[config.mk]
export PLATFORM = asap7
export DESIGN_NAME = cpu_boot_loader
export DESIGN_NICKNAME = d
export VERILOG_FILES = /design/src/rtl/cpu_boot_loader.sv
export SDC_FILE = /design/constraint.sdc
export NUM_CORES = 1
export LEC_CHECK = 0
export BUFFER_PORTS_ARGS = -buffer_cell BUFx2_ASAP7_75t_R
export CORE_MARGIN = 1
export CORE_UTILIZATION = 40
export CORNER = TC
export DETAILED_ROUTE_END_ITERATION = 12
export PLACE_DENSITY = 0.62
export SYNTH_ARGS = -nofsm -noshare
export SYNTH_HDL_FRONTEND = slang
export SYNTH_SLANG_ARGS = --single-unit
export TNS_END_PERCENT = 5
[constraint.sdc]
# times in ps, capacitances in fF
create_clock -name Clock -period 1000 [get_ports Clock]
set_input_delay 100 -clock Clock [delete_from_list [all_inputs] [get_ports Clock]]
set_output_delay 100 -clock Clock [all_outputs]
set_load 2 [all_outputs]
[src/rtl/cpu_boot_loader.sv]
// Byte-serial program loader: assembles big-endian words into instruction memory and holds the CPU until done.
// Optional trailing checksum word enabled by defining BOOT_CHECKSUM_EN.
module cpu_boot_loader #(
  parameter int ADDR_WIDTH = 8,
  parameter int BASE_ADDR  = 0
) (
  input  logic                  Clock,
  input  logic                  Reset,
  input  logic [7:0]            RxData,
  input  logic                  RxValid,
  output logic                  RxReady,
  output logic [ADDR_WIDTH-1:0] ImemAddr,
  output logic [15:0]           ImemData,
  output logic                  ImemWrite,
  output logic                  CpuHold,
  output logic                  Done,
  output logic                  Error
);

  typedef enum logic [3:0] {
    HDR_HI, HDR_LO, DAT_HI, DAT_LO, CHK_HI, CHK_LO, FLUSH, RUN, ERROR
  } state_t;

  localparam logic [ADDR_WIDTH-1:0] BASE_A    = ADDR_WIDTH'(BASE_ADDR);
  localparam logic [16:0]           MAX_WORDS = 17'(2 ** ADDR_WIDTH);
`ifdef BOOT_CHECKSUM_EN
  localparam state_t AFTER_DATA = CHK_HI;
`else
  localparam state_t AFTER_DATA = FLUSH;
`endif

  state_t                  state_q, state_d;
  logic [7:0]              hi_q, hi_d;
  logic [15:0]             n_q, n_d;
  logic [15:0]             idx_q, idx_d;
  logic [ADDR_WIDTH-1:0]   addr_q, addr_d;
  logic [15:0]             data_q, data_d;
  logic                    wr_q, wr_d;
  logic                    done_q, hold_q;
`ifdef BOOT_CHECKSUM_EN
  logic [15:0]             sum_q, sum_d;
`endif

  logic        rx_ready;
  logic        accept;
  logic [15:0] word;

  always_comb begin
    rx_ready = (state_q == HDR_HI) || (state_q == HDR_LO) ||
               (state_q == DAT_HI) || (state_q == DAT_LO) ||
               (state_q == CHK_HI) || (state_q == CHK_LO);
    accept   = rx_ready && RxValid;
    word     = {hi_q, RxData};
  end

  always_comb begin
    state_d = state_q;
    hi_d    = hi_q;
    n_d     = n_q;
    idx_d   = idx_q;
    addr_d  = addr_q;
    data_d  = data_q;
    wr_d    = 1'b0;
`ifdef BOOT_CHECKSUM_EN
    sum_d   = sum_q;
`endif
    case (state_q)
      HDR_HI: if (accept) begin
        hi_d    = RxData;
        state_d = HDR_LO;
      end
      HDR_LO: if (accept) begin
        n_d   = word;
        idx_d = '0;
        if ({1'b0, word} > MAX_WORDS)  state_d = ERROR;
        else if (word == 16'd0)        state_d = AFTER_DATA;
        else                           state_d = DAT_HI;
      end
      DAT_HI: if (accept) begin
        hi_d    = RxData;
        state_d = DAT_LO;
      end
      DAT_LO: if (accept) begin
        data_d = word;
        addr_d = BASE_A + idx_q[ADDR_WIDTH-1:0];
        wr_d   = 1'b1;
        idx_d  = idx_q + 16'd1;
`ifdef BOOT_CHECKSUM_EN
        sum_d  = sum_q + word;
`endif
        // idx_q < n_q always holds here, so the increment cannot overflow
        state_d = (idx_q + 16'd1 == n_q) ? AFTER_DATA : DAT_HI;
      end
`ifdef BOOT_CHECKSUM_EN
      CHK_HI: if (accept) begin
        hi_d    = RxData;
        state_d = CHK_LO;
      end
      CHK_LO: if (accept) begin
        state_d = (word == sum_q) ? FLUSH : ERROR;
      end
`endif
      FLUSH:   state_d = RUN;
      default: state_d = state_q;
    endcase
  end

  always_ff @(posedge Clock) begin
    if (Reset) begin
      state_q <= HDR_HI;
      hi_q    <= '0;
      n_q     <= '0;
      idx_q   <= '0;
      addr_q  <= BASE_A;
      data_q  <= '0;
      wr_q    <= 1'b0;
      done_q  <= 1'b0;
      hold_q  <= 1'b1;
`ifdef BOOT_CHECKSUM_EN
      sum_q   <= '0;
`endif
    end else begin
      state_q <= state_d;
      hi_q    <= hi_d;
      n_q     <= n_d;
      idx_q   <= idx_d;
      addr_q  <= addr_d;
      data_q  <= data_d;
      wr_q    <= wr_d;
      // Release is registered off RUN so the CPU starts one cycle after FLUSH ends
      done_q  <= (state_q == RUN);
      hold_q  <= (state_q != RUN);
`ifdef BOOT_CHECKSUM_EN
      sum_q   <= sum_d;
`endif
    end
  end

  assign RxReady   = rx_ready && !Reset;
  assign ImemAddr  = addr_q;
  assign ImemData  = data_q;
  assign ImemWrite = wr_q;
  assign CpuHold   = hold_q;
  assign Done      = done_q;
  assign Error     = (state_q == ERROR);

endmodule
==> results by group, run 1 <==
Run status
  – Outcome: finished, final reports clean

Floorplanning
  – Die area: 177 um2
  – Num rows: roughly 40
  – I/O pin count: 40
  – Die height: between 10 and 15 um
  – Initial core utilization: 41.1%
  – Core ar.: about 120 um2
  – Die X: around 13 um

Min path
  – Hold Crit Class: input pin to flip-flop

Power and ir drop
  – Pint: ~0.14 mW
  – Power per Cell Area: 3310 nW/um2
  – VDD IR max: ~1.3 mV
  – LEAKAGE: between 50 and 60 nW
  – Combinational share of power: a little over a tenth
  – Switching Share: a little under a quarter
  – Total power: around 0.19 mW
  – Clk network pwr share: about two fifths
  – Switch Pwr: ~0.044 mW
  – Seq pwr share: 48.0%

GRT
  – Largest net degree at the start of global routing: between 50 and 60
  – Remaining Overflow, GRT: 0
  – First-pass GRT wire length: between 1500 and 2000 um
  – Tot GR Track Use: 7.07%
  – Vias in the first global route: between 3000 and 4000

Worst setup path
  – CP Capture Type: flip-flop
  – CP top delay family: simple AND/OR/NAND/NOR gates
  – Critical Path RT: 1049 ps
  – Worst EP arrival: 523 ps
  – Worst path buffer plus inverter count: 1
  – Crit-path max FO: 40
  – CP Launch Type: flip-flop
  – Worst Setup Path Type: flip-flop to flip-flop
  – CP max stage delay: ~130 ps
  – CP max-delay cell: NAND2x1
  – CP cell instances: INVx1 -> AND3x1 -> AND2x2 -> NAND2x1 -> NAND2x1 -> OA211x2
  – Crit-path most repeated cell: NAND2x1

CTS
  – Setup Buffers After CTS: 0
  – Num CTS Buffers: 9
  – Hold_buf cts: 0
  – Clk buf depth: 2
  – Worst-Skew Late Latency: 64 ps
  – Post-cts resize count: 0
  – Num Clock Sinks: 71
  – CTS tree: done
  – CTS Root Cell: BUFx4
  – Clk slew on worst S/H paths: approximately 23 ps
  – H-Tree Depth: 3

STA
  – Worst Clk Skew: between 4 and 5 ps
  – Final min period: 474 ps
  – Final setup vio count: 0
  – Final setup margin: 526 ps
  – TNS Setup: 0 ps
  – Final Slew Violations: 0
  – Fin crit share: 47.4%
  – Final hold violation count: 0
  – RSZ-0062 raised after global routing: no
  – Max Clk Rate: roughly 2100 MHz
  – Rel. slew slack: between 10% and 20%
  – Slew @ Worst Pin: approximately 270 ps

Detailed routing
  – Drt pass-1 iters: 3
  – DRC viols: 0
  – Number of antenna-violating nets in the routed design: 0
  – Initial drt markers: approximately 110
  – Drt wl/cell: a little over 2 um
  – Final WL: 1030 um
  – Via density per instance: about 7.1
  – Vias: 3621

Logic synthesis
  – Synth top area share: 40.5%
  – Syn Nets: around 400
  – Yosys reg bits: 71
  – Mapped Cells: roughly 400
  – Synth Flop Type: DFFHQNx1
  – Asr flop ratio synth: 0%
  – Synth unique cells: 28
  – Synth area leader: DFFHQNx1
  – Area contributors post-synth: DFFHQNx1 40%, OA211x2 12%, AO21x1 7.4%
  – YS warnings: 1
  – Most frequent cell after synthesis: DFFHQNx1
  – Sequential area share after synthesis: 40.5%
  – Post-Syn Area: slightly above 50 um2
  – Post-synth top cells: 71 x DFFHQNx1, 55 x INVx1, 52 x OA211x2
  – Syn avg cell area: between 0.1 and 0.15 um2

Final layout
  – Ratio of cells with drive above 1 in the final layout: about 37%
  – Storage element area: just over 20 um2
  – ANT cells: 0
  – Nets: about 430
  – Area grow syn2layout: 10.9%
  – Fillers: ~640
  – Footprint of the multi-input gates: approximately 26 um2

Placement
  – GPL Wtd Cong: between 0.5 and 0.6
  – I/O Buffers: 39
  – HPWL after DPL: about 680 um
  – Place WS: around 530 ps

Run
  – Max-cap violations: 0
-- power by group through the flow --
stage                     Sequential, mW  Combinational, mW  Clock (mW)
after floorplan                   0.0931             0.0181           0
final                             0.0902             0.0205      0.0772
after global placement            0.0938             0.0204           0
after detailed placement          0.0938             0.0205           0
after global routing              0.0904             0.0215      0.0802
after CTS                         0.0902             0.0206      0.0778
-- layer usage --
layer	track usage, %	wire length (um)
M3	14.5	512
M6	0	0
M7	0	0
M5	2.39	29
M2	15.4	414
M4	2.13	70
-- logic make-up after synthesis --
group / count (synthesis) / share of synthesized area (%)
XOR/XNOR: 23 / 7.24
AO/OA/AOI/OAI: 126 / 26.0
buffers and inverters: 84 / 9.12
AND/OR/NAND/NOR: 95 / 17.2
flip-flops: 71 / 40.5
-- through the flow --
stage                     std cells  hold WS, ps  area [um2]  utilization (%)
after floorplan                 399         73.4        51.2                -
after global placement          493         76.2        54.3             43.7
after detailed placement        493         76.4        54.3             43.7
after CTS                       509         70.1        56.7             45.6
after global routing            509         67.7        56.7             45.6
final                           509         70.9        56.7             45.6
-- sequential cells by signal, indices dropped and copies added (netlist names) --
register,count
CpuHold,1
ImemAddr,8
hi_q,8
Done,1
state_q,4
n_q,16
ImemData,16
idx_q,16
ImemWrite,1
-- worst paths after layout --
check,from,to,slack (ps),cells after the start
max,state_q[0]$_SDFFE_PP0P_,n_q[15]$_SDFFE_PP0P_,526,6
min,RxData[0],hi_q[0]$_SDFFE_PP0P_,71,2
max reg2reg,state_q[0]$_SDFFE_PP0P_,n_q[15]$_SDFFE_PP0P_,526,6
min reg2reg,ImemAddr[4]$_SDFFE_PP0P_,ImemAddr[4]$_SDFFE_PP0P_,76,2
-- placed cells by master, fill, tap and decap left out, types with 11 or more instances in the layout --
| cell type | netlist | routed |
|---|---|---|
| AND3x1 | 11 | 11 |
| AO21x1 | 43 | 43 |
| BUFx2 | 27 | 40 |
| DFFHQNx1 | 71 | 71 |
| INVx1 | 55 | 55 |
| NAND2x1 | 24 | 24 |
| NOR2x1 | 17 | 17 |
| OA211x2 | 52 | 52 |
| OA21x2 | 16 | 16 |
| OR3x1 | 14 | 14 |
| XNOR2x2 | 15 | 15 |
-- layout make-up --
class | instances | area share [%]
Multi-Input combinational cell | 244 | 45.5
Tap cell | 82 | 4.21
Sequential cell | 71 | 36.5
Inverter | 55 | 4.24
Clock inverter | 2 | 0.257
Timing Repair Buffer | 41 | 5.32
Clock buffer | 14 | 4.01
(Power assumes the default switching activity.)
==> run 2, diff against run 1 <==
clock period = 450 ps   (was 1000 ps; I/O delays follow)
==> run 2 against run 1 <==
  * Critical path type unchanged
  * Largest cell class unchanged
  * Non-clock buffer count is 8 higher
  * Worst hold slack worse by 55 ps
  * Critical endpoint is now state_q[2]$_SDFFE_PP0P_
  * Utilization is 0.22 points higher
  * Final area is 0.49% higher
  * Clock power is 90% higher
  * Fmax is 30% higher
  * Global-route usage is 0.46 points higher
==> results by group, run 2 (same netlist as run 1, synthesis figures left out) <==
CTS
  – Clk buf depth: 2 (unchanged)
  – Hold_buf cts: 0 (unchanged)
  – Post-cts resize count: 0 (unchanged)
  – CTS tree: done (unchanged)
  – H-Tree Depth: 3 (unchanged)
  – Clk slew on worst S/H paths: 25 ps (was 23 ps)
  – Num CTS Buffers: 9 (unchanged)
  – Worst-Skew Late Latency: 64 ps (about the same)
  – Num Clock Sinks: 71 (unchanged)
  – CTS Root Cell: BUFx4 (unchanged)
  – Setup Buffers After CTS: 0 (unchanged)

Worst setup path
  – CP Capture Type: flip-flop (unchanged)
  – CP max stage delay: 71 ps (was 127 ps)
  – CP max-delay cell: DFFHQNx1 (was NAND2x1)
  – CP Launch Type: flip-flop (unchanged)
  – CP cell instances: OR5x1 -> OR3x1 -> NOR2x1 -> XNOR2x2 -> OR5x1 -> OR4x1 -> AOI21x1 (was INVx1 -> AND3x1 -> AND2x2 -> NAND2x1 -> NAND2x1 -> OA211x2)
  – Worst path buffer plus inverter count: 0 (was 1)
  – Crit-path max FO: 7 (was 40)
  – Worst EP arrival: 417 ps (was 523 ps)
  – CP top delay family: simple AND/OR/NAND/NOR gates (unchanged)
  – Critical Path RT: 502 ps (was 1049 ps)
  – Crit-path most repeated cell: OR5x1 (was NAND2x1)
  – Worst Setup Path Type: flip-flop to flip-flop (unchanged)

Detailed routing
  – Number of antenna-violating nets in the routed design: 0 (unchanged)
  – WL M3: 490 um (was 512 um)
  – Drt wl/cell: 2.04 um (was 2.01 um)
  – Wl on M2: 456 um (was 414 um)
  – WL M4: 80 um (was 70 um)
  – Via density per instance: 6.94 (was 7.11)
  – DRC viols: 0 (unchanged)
  – Vias: 3589 (was 3621)
  – Initial drt markers: 121 (was 106)
  – Final WL: 1060 um (was 1030 um)
  – Drt pass-1 iters: 3 (unchanged)

Final layout
  – Nets: 441 (was 433)
  – Most frequent cells in the layout: 71 x DFFHQNx1, 55 x INVx1, 52 x OA211x2, 43 x AO21x1, 39 x BUFx2 (was 71 x DFFHQNx1, 55 x INVx1, 52 x OA211x2, 43 x AO21x1, 40 x BUFx2)
  – Most common cell after layout, fill and taps aside: DFFHQNx1 (unchanged)
  – ANT cells: 0 (unchanged)
  – Area grow syn2layout: 11.4% (was 10.9%)
  – Ratio of cells with drive above 1 in the final layout: 38.2% (was 37.0%)
  – Final instance area: 57.0 um2 (was 56.7 um2)

GRT
  – Remaining Overflow, GRT: 0 (unchanged)
  – First-pass GRT wire length: 1700 um (was 1590 um)
  – Largest net degree at the start of global routing: 40 (was 58)
  – Tot GR Track Use: 7.52% (was 7.07%)
  – Vias in the first global route: 3366 (was 3213)

STA
  – Final hold violation count: 0 (unchanged)
  – RSZ-0062 raised after global routing: no (unchanged)
  – Final Slew Violations: 0 (unchanged)
  – Worst Clk Skew: 4.40 ps (was 4.60 ps)
  – Rel. slew slack: 61.7% (was 16.9%)
  – Max Clk Rate: 2740 MHz (was 2110 MHz)
  – Min Hold Slack: 15.7 ps (was 70.9 ps)
  – Final min period: 365 ps (was 474 ps)
  – TNS Setup: 0 ps (unchanged)
  – Slew @ Worst Pin: 123 ps (was 266 ps)
  – Final setup vio count: 0 (unchanged)
  – Fin crit share: 81.2% (was 47.4%)

Power and ir drop
  – VDD IR max: 2.63 mV (was 1.33 mV)
  – Power per Cell Area: 6910 nW/um2 (was 3310 nW/um2)
  – LEAKAGE: 55.4 nW (was 54.7 nW)

Placement
  – Placed Area: 55.0 um2 (was 54.3 um2)
  – HPWL after DPL: 740 um (was 685 um)
  – GPL Wtd Cong: 0.556 (was 0.516)
  – I/O Buffers: 39 (unchanged)

Min path
  – Hold Crit Class: input pin to flip-flop (unchanged)

Floorplanning
  – Die X: 13.3 um (unchanged)
  – Num rows: 41 (unchanged)
  – Core ar.: 124 um2 (unchanged)
  – Die height: 13.3 um (unchanged)
  – I/O pin count: 40 (unchanged)
  – Die area: 177 um2 (unchanged)
  – Initial core utilization: 41.1% (unchanged)

Run
  – Max-cap violations: 0 (unchanged)

Run status
  – Outcome: finished, final reports clean (unchanged)
-- run 2: changes by cell type in the layout (fill, tap and decap cells not counted) --
cell / delta
BUFx10: -1
BUFx2: -1
BUFx24: -1
BUFx3: +8
INVx3: +1
INVx5: +1
INVx6: +1
-- run 2: per-stage QoR --
stage / setup slack [ps] / total power [mW] / utilization, % / std cells
after floorplan: 81.7 / 0.247 / - / 399
after global placement: 86.3 / 0.255 / 44.2 / 501
after detailed placement: 82.4 / 0.255 / 44.2 / 501
after CTS: 83.5 / 0.396 / 45.8 / 517
after global routing: 68.2 / 0.405 / 45.8 / 517
final: 84.7 / 0.394 / 45.8 / 517
-- run 2: worst register-to-register path, stage delays in order, from the launching register on --
cell and delay, ps:
DFFHQNx1 71, OR5x1 61, OR3x1 53, NOR2x1 38
XNOR2x2 44, OR5x1 37, OR4x1 36, AOI21x1 13
-- run 2: worst paths after layout --
kind	start	to	slack, ps	cells after the start
worst max-delay path	idx_q[4]$_SDFFE_PP0P_	state_q[2]$_SDFFE_PP0P_	85	7
worst min-delay path	RxData[0]	hi_q[0]$_SDFFE_PP0P_	16	2
worst max register to register	idx_q[4]$_SDFFE_PP0P_	state_q[2]$_SDFFE_PP0P_	85	7
worst min register to register	ImemAddr[4]$_SDFFE_PP0P_	ImemAddr[4]$_SDFFE_PP0P_	76	2
-- run 2: metal layers --
metal / vias to the layer above / global-route usage, % / part of all wire, %
M7: - / 0 / 0
M6: 0 / 0 / 0
M5: 0 / 2.53 / 2.7
M4: 34 / 2.28 / 7.6
M3: 177 / 14.1 / 46
M2: 1942 / 18.1 / 43
M1: 1436 / - / -
-- run 2: final cells by class --
class                      instances  area, um2
fill                             621       67.3
multi-input combinational        244       25.8
sequential                        71       20.7
timing repair buffer              49       3.72
inverter                          55       2.41
tap                               82       2.39
clock buffer                      11       1.56
clock inverter                     5      0.437
-- run 2: where the power goes --
part           total, mW  leakage [nW]  internal, mW  switching [mW]
combinational     0.0474          37.1        0.0235          0.0239
sequential         0.200          15.6         0.195         0.00506
clock              0.147          2.61        0.0729          0.0739
==> run 3, diff against run 2 <==
clock period = 380 ps   (was 450 ps; I/O delays follow)
==> run 3 against run 2 <==
  * Clock power grew 34%
  * Flip-flop and latch count did not move
  * Largest power group unchanged
  * Fmax grew 8.3%
  * Largest cell class unchanged
  * Total power is 24% higher
  * Critical path type unchanged
  * Combinational power grew 20%
  * Critical path depth up 1
==> results by group, run 3 (same netlist as run 1, synthesis figures left out) <==
Run status
  – Outcome: finished, final reports clean (unchanged)

Power and ir drop
  – LEAKAGE: 58.5 nW (was 55.4 nW)
  – VDD IR max: 3.82 mV (was 2.63 mV)
  – Power per Cell Area: 8390 nW/um2 (was 6910 nW/um2)
  – Total power: 0.490 mW (was 0.394 mW)

GRT
  – Tot GR Track Use: 7.54% (was 7.52%)
  – Remaining Overflow, GRT: 0 (unchanged)
  – First-pass GRT wire length: 1710 um (was 1700 um)
  – Vias in the first global route: 3466 (was 3366)
  – Largest net degree at the start of global routing: 38 (was 40)

Detailed routing
  – Wl on M2: 433 um (was 456 um)
  – Drt pass-1 iters: 4 (was 3)
  – DRC viols: 0 (unchanged)
  – Number of antenna-violating nets in the routed design: 0 (unchanged)
  – WL M3: 518 um (was 490 um)
  – Initial drt markers: 122 (was 121)
  – Final WL: 1070 um (was 1060 um)
  – Drt wl/cell: 2.02 um (was 2.04 um)
  – WL M4: 91 um (was 80 um)
  – Top Metal Used: M5 (unchanged)
  – Vias: 3688 (was 3589)
  – Via density per instance: 6.97 (was 6.94)

Floorplanning
  – I/O pin count: 40 (unchanged)
  – Die area: 177 um2 (unchanged)
  – Initial core utilization: 41.1% (unchanged)
  – Core ar.: 124 um2 (unchanged)
  – Die X: 13.3 um (unchanged)
  – Num rows: 41 (unchanged)
  – Die height: 13.3 um (unchanged)

Worst setup path
  – CP Capture Type: flip-flop (unchanged)
  – CP max-delay cell: OR5x1 (was DFFHQNx1)
  – CP cell instances: OR5x1 -> BUFx3 -> NOR2x1 -> XNOR2x2 -> OR3x1 -> AO221x1 -> OR4x1 -> AOI21x1 (was OR5x1 -> OR3x1 -> NOR2x1 -> XNOR2x2 -> OR5x1 -> OR4x1 -> AOI21x1)
  – CP top delay family: simple AND/OR/NAND/NOR gates (unchanged)
  – Worst r2r src: idx_q[4]$_SDFFE_PP0P_ (unchanged)
  – Crit-path max FO: 7 (unchanged)
  – Critical Path RT: 431 ps (was 502 ps)
  – Worst Setup Path Type: flip-flop to flip-flop (unchanged)
  – Reg2reg end: state_q[2]$_SDFFE_PP0P_ (unchanged)
  – CP max stage delay: 59 ps (was 71 ps)
  – FF-to-FF path depth: 8 (was 7)
  – Worst path buffer plus inverter count: 1 (was 0)
  – CP Launch Type: flip-flop (unchanged)
  – Reg2Reg Setup Slack: 43 ps (was 85 ps)
  – Worst EP arrival: 388 ps (was 417 ps)

Final layout
  – Final core occ: 47.0% (was 45.8%)
  – Most common cell after layout, fill and taps aside: DFFHQNx1 (unchanged)
  – Nets: 453 (was 441)
  – Most frequent cells in the layout: 71 x DFFHQNx1, 55 x INVx1, 52 x OA211x2, 43 x AO21x1, 39 x BUFx2 (unchanged)
  – Fillers: 629 (was 621)
  – Ratio of cells with drive above 1 in the final layout: 39.8% (was 38.2%)
  – Storage element area: 20.7 um2 (unchanged)
  – Area grow syn2layout: 14.2% (was 11.4%)
  – Footprint of the multi-input gates: 25.8 um2 (unchanged)
  – ANT cells: 0 (unchanged)
  – Final non-filler cell total: 529 (was 517)

Placement
  – Place WS: 42.3 ps (was 82.4 ps)
  – HPWL after DPL: 752 um (was 740 um)
  – DP Cell Count: 513 (was 501)
  – I/O Buffers: 39 (unchanged)
  – GPL Wtd Cong: 0.566 (was 0.556)

STA
  – Slew @ Worst Pin: 101 ps (was 123 ps)
  – TNS Setup: 0 ps (unchanged)
  – Final setup margin: 42.6 ps (was 84.7 ps)
  – Rel. slew slack: 68.5% (was 61.7%)
  – Final min period: 337 ps (was 365 ps)
  – RSZ-0062 raised after global routing: no (unchanged)
  – Final Slew Violations: 0 (unchanged)
  – Final hold violation count: 0 (unchanged)
  – Fin crit share: 88.8% (was 81.2%)
  – Max Clk Rate: 2960 MHz (was 2740 MHz)
  – Final setup vio count: 0 (unchanged)
  – Worst Clk Skew: 4.29 ps (was 4.40 ps)

Min path
  – Min-delay src: RxData[0] (unchanged)
  – Hold Crit Class: input pin to flip-flop (unchanged)
  – Hold EP: ImemData[0]$_SDFFE_PP0P_ (was hi_q[0]$_SDFFE_PP0P_)
  – Hold path depth: 2 (unchanged)

CTS
  – Clk buf depth: 2 (unchanged)
  – Worst-Skew Late Latency: 63 ps (was 64 ps)
  – Num CTS Buffers: 9 (unchanged)
  – Setup Buffers After CTS: 0 (unchanged)
  – H-Tree Depth: 3 (unchanged)
  – CTS Root Cell: BUFx4 (unchanged)
  – CTS tree: done (unchanged)
  – Num Clock Sinks: 71 (unchanged)
  – Hold_buf cts: 0 (unchanged)
  – Clk slew on worst S/H paths: 24 ps (was 25 ps)
  – Post-cts resize count: 0 (unchanged)

Run
  – Max-cap violations: 0 (unchanged)
==> run 3: layer usage <==
| metal | vias to the layer above | GRT usage, % |
|---|---|---|
| M1 | 1458 | - |
| M2 | 1994 | 17.3 |
| M3 | 198 | 15.0 |
| M4 | 38 | 2.28 |
| M5 | 0 | 2.25 |
| M6 | 0 | 0 |
| M7 | - | 0 |
==> run 3: per-stage QoR <==
step	hold slack (ps)	cell area (um2)
floorplan	47.2	51.2
global placement	75.8	56.1
detailed placement	76.6	56.1
CTS	7.43	58.4
global route	4.92	58.4
finish	9.48	58.4
==> run 3: power breakdown <==
group	total [mW]	leakage, nW	switching (mW)	internal (mW)
combinational	0.0568	39.6	0.0287	0.0280
clock	0.197	3.22	0.0860	0.111
sequential	0.236	15.6	0.00586	0.230
total	0.490	58.5	0.121	0.370
==> run 3: worst max-delay path by stage <==
stage,slack (ps),depth (start not counted),endpoint,startpoint
after floorplan,12,9,state_q[2]$_SDFFE_PP0P_,idx_q[4]$_SDFFE_PP0P_
after CTS,44,7,state_q[2]$_SDFFE_PP0P_,idx_q[4]$_SDFFE_PP0P_
after detailed placement,42,7,state_q[2]$_SDFFE_PP0P_,idx_q[4]$_SDFFE_PP0P_
after global placement,45,7,state_q[2]$_SDFFE_PP0P_,idx_q[4]$_SDFFE_PP0P_
after global routing,36,8,state_q[2]$_SDFFE_PP0P_,idx_q[4]$_SDFFE_PP0P_
final,43,8,state_q[2]$_SDFFE_PP0P_,idx_q[4]$_SDFFE_PP0P_
==> run 3: area by class of cell <==
| class | instances | area share [%] |
|---|---|---|
| Inverter | 55 | 4.12 |
| Clock inverter | 4 | 0.599 |
| Tap cell | 82 | 4.09 |
| Sequential cell | 71 | 35.4 |
| Clock buffer | 12 | 3.42 |
| Multi-Input combinational cell | 244 | 44.2 |
| Timing Repair Buffer | 61 | 8.16 |
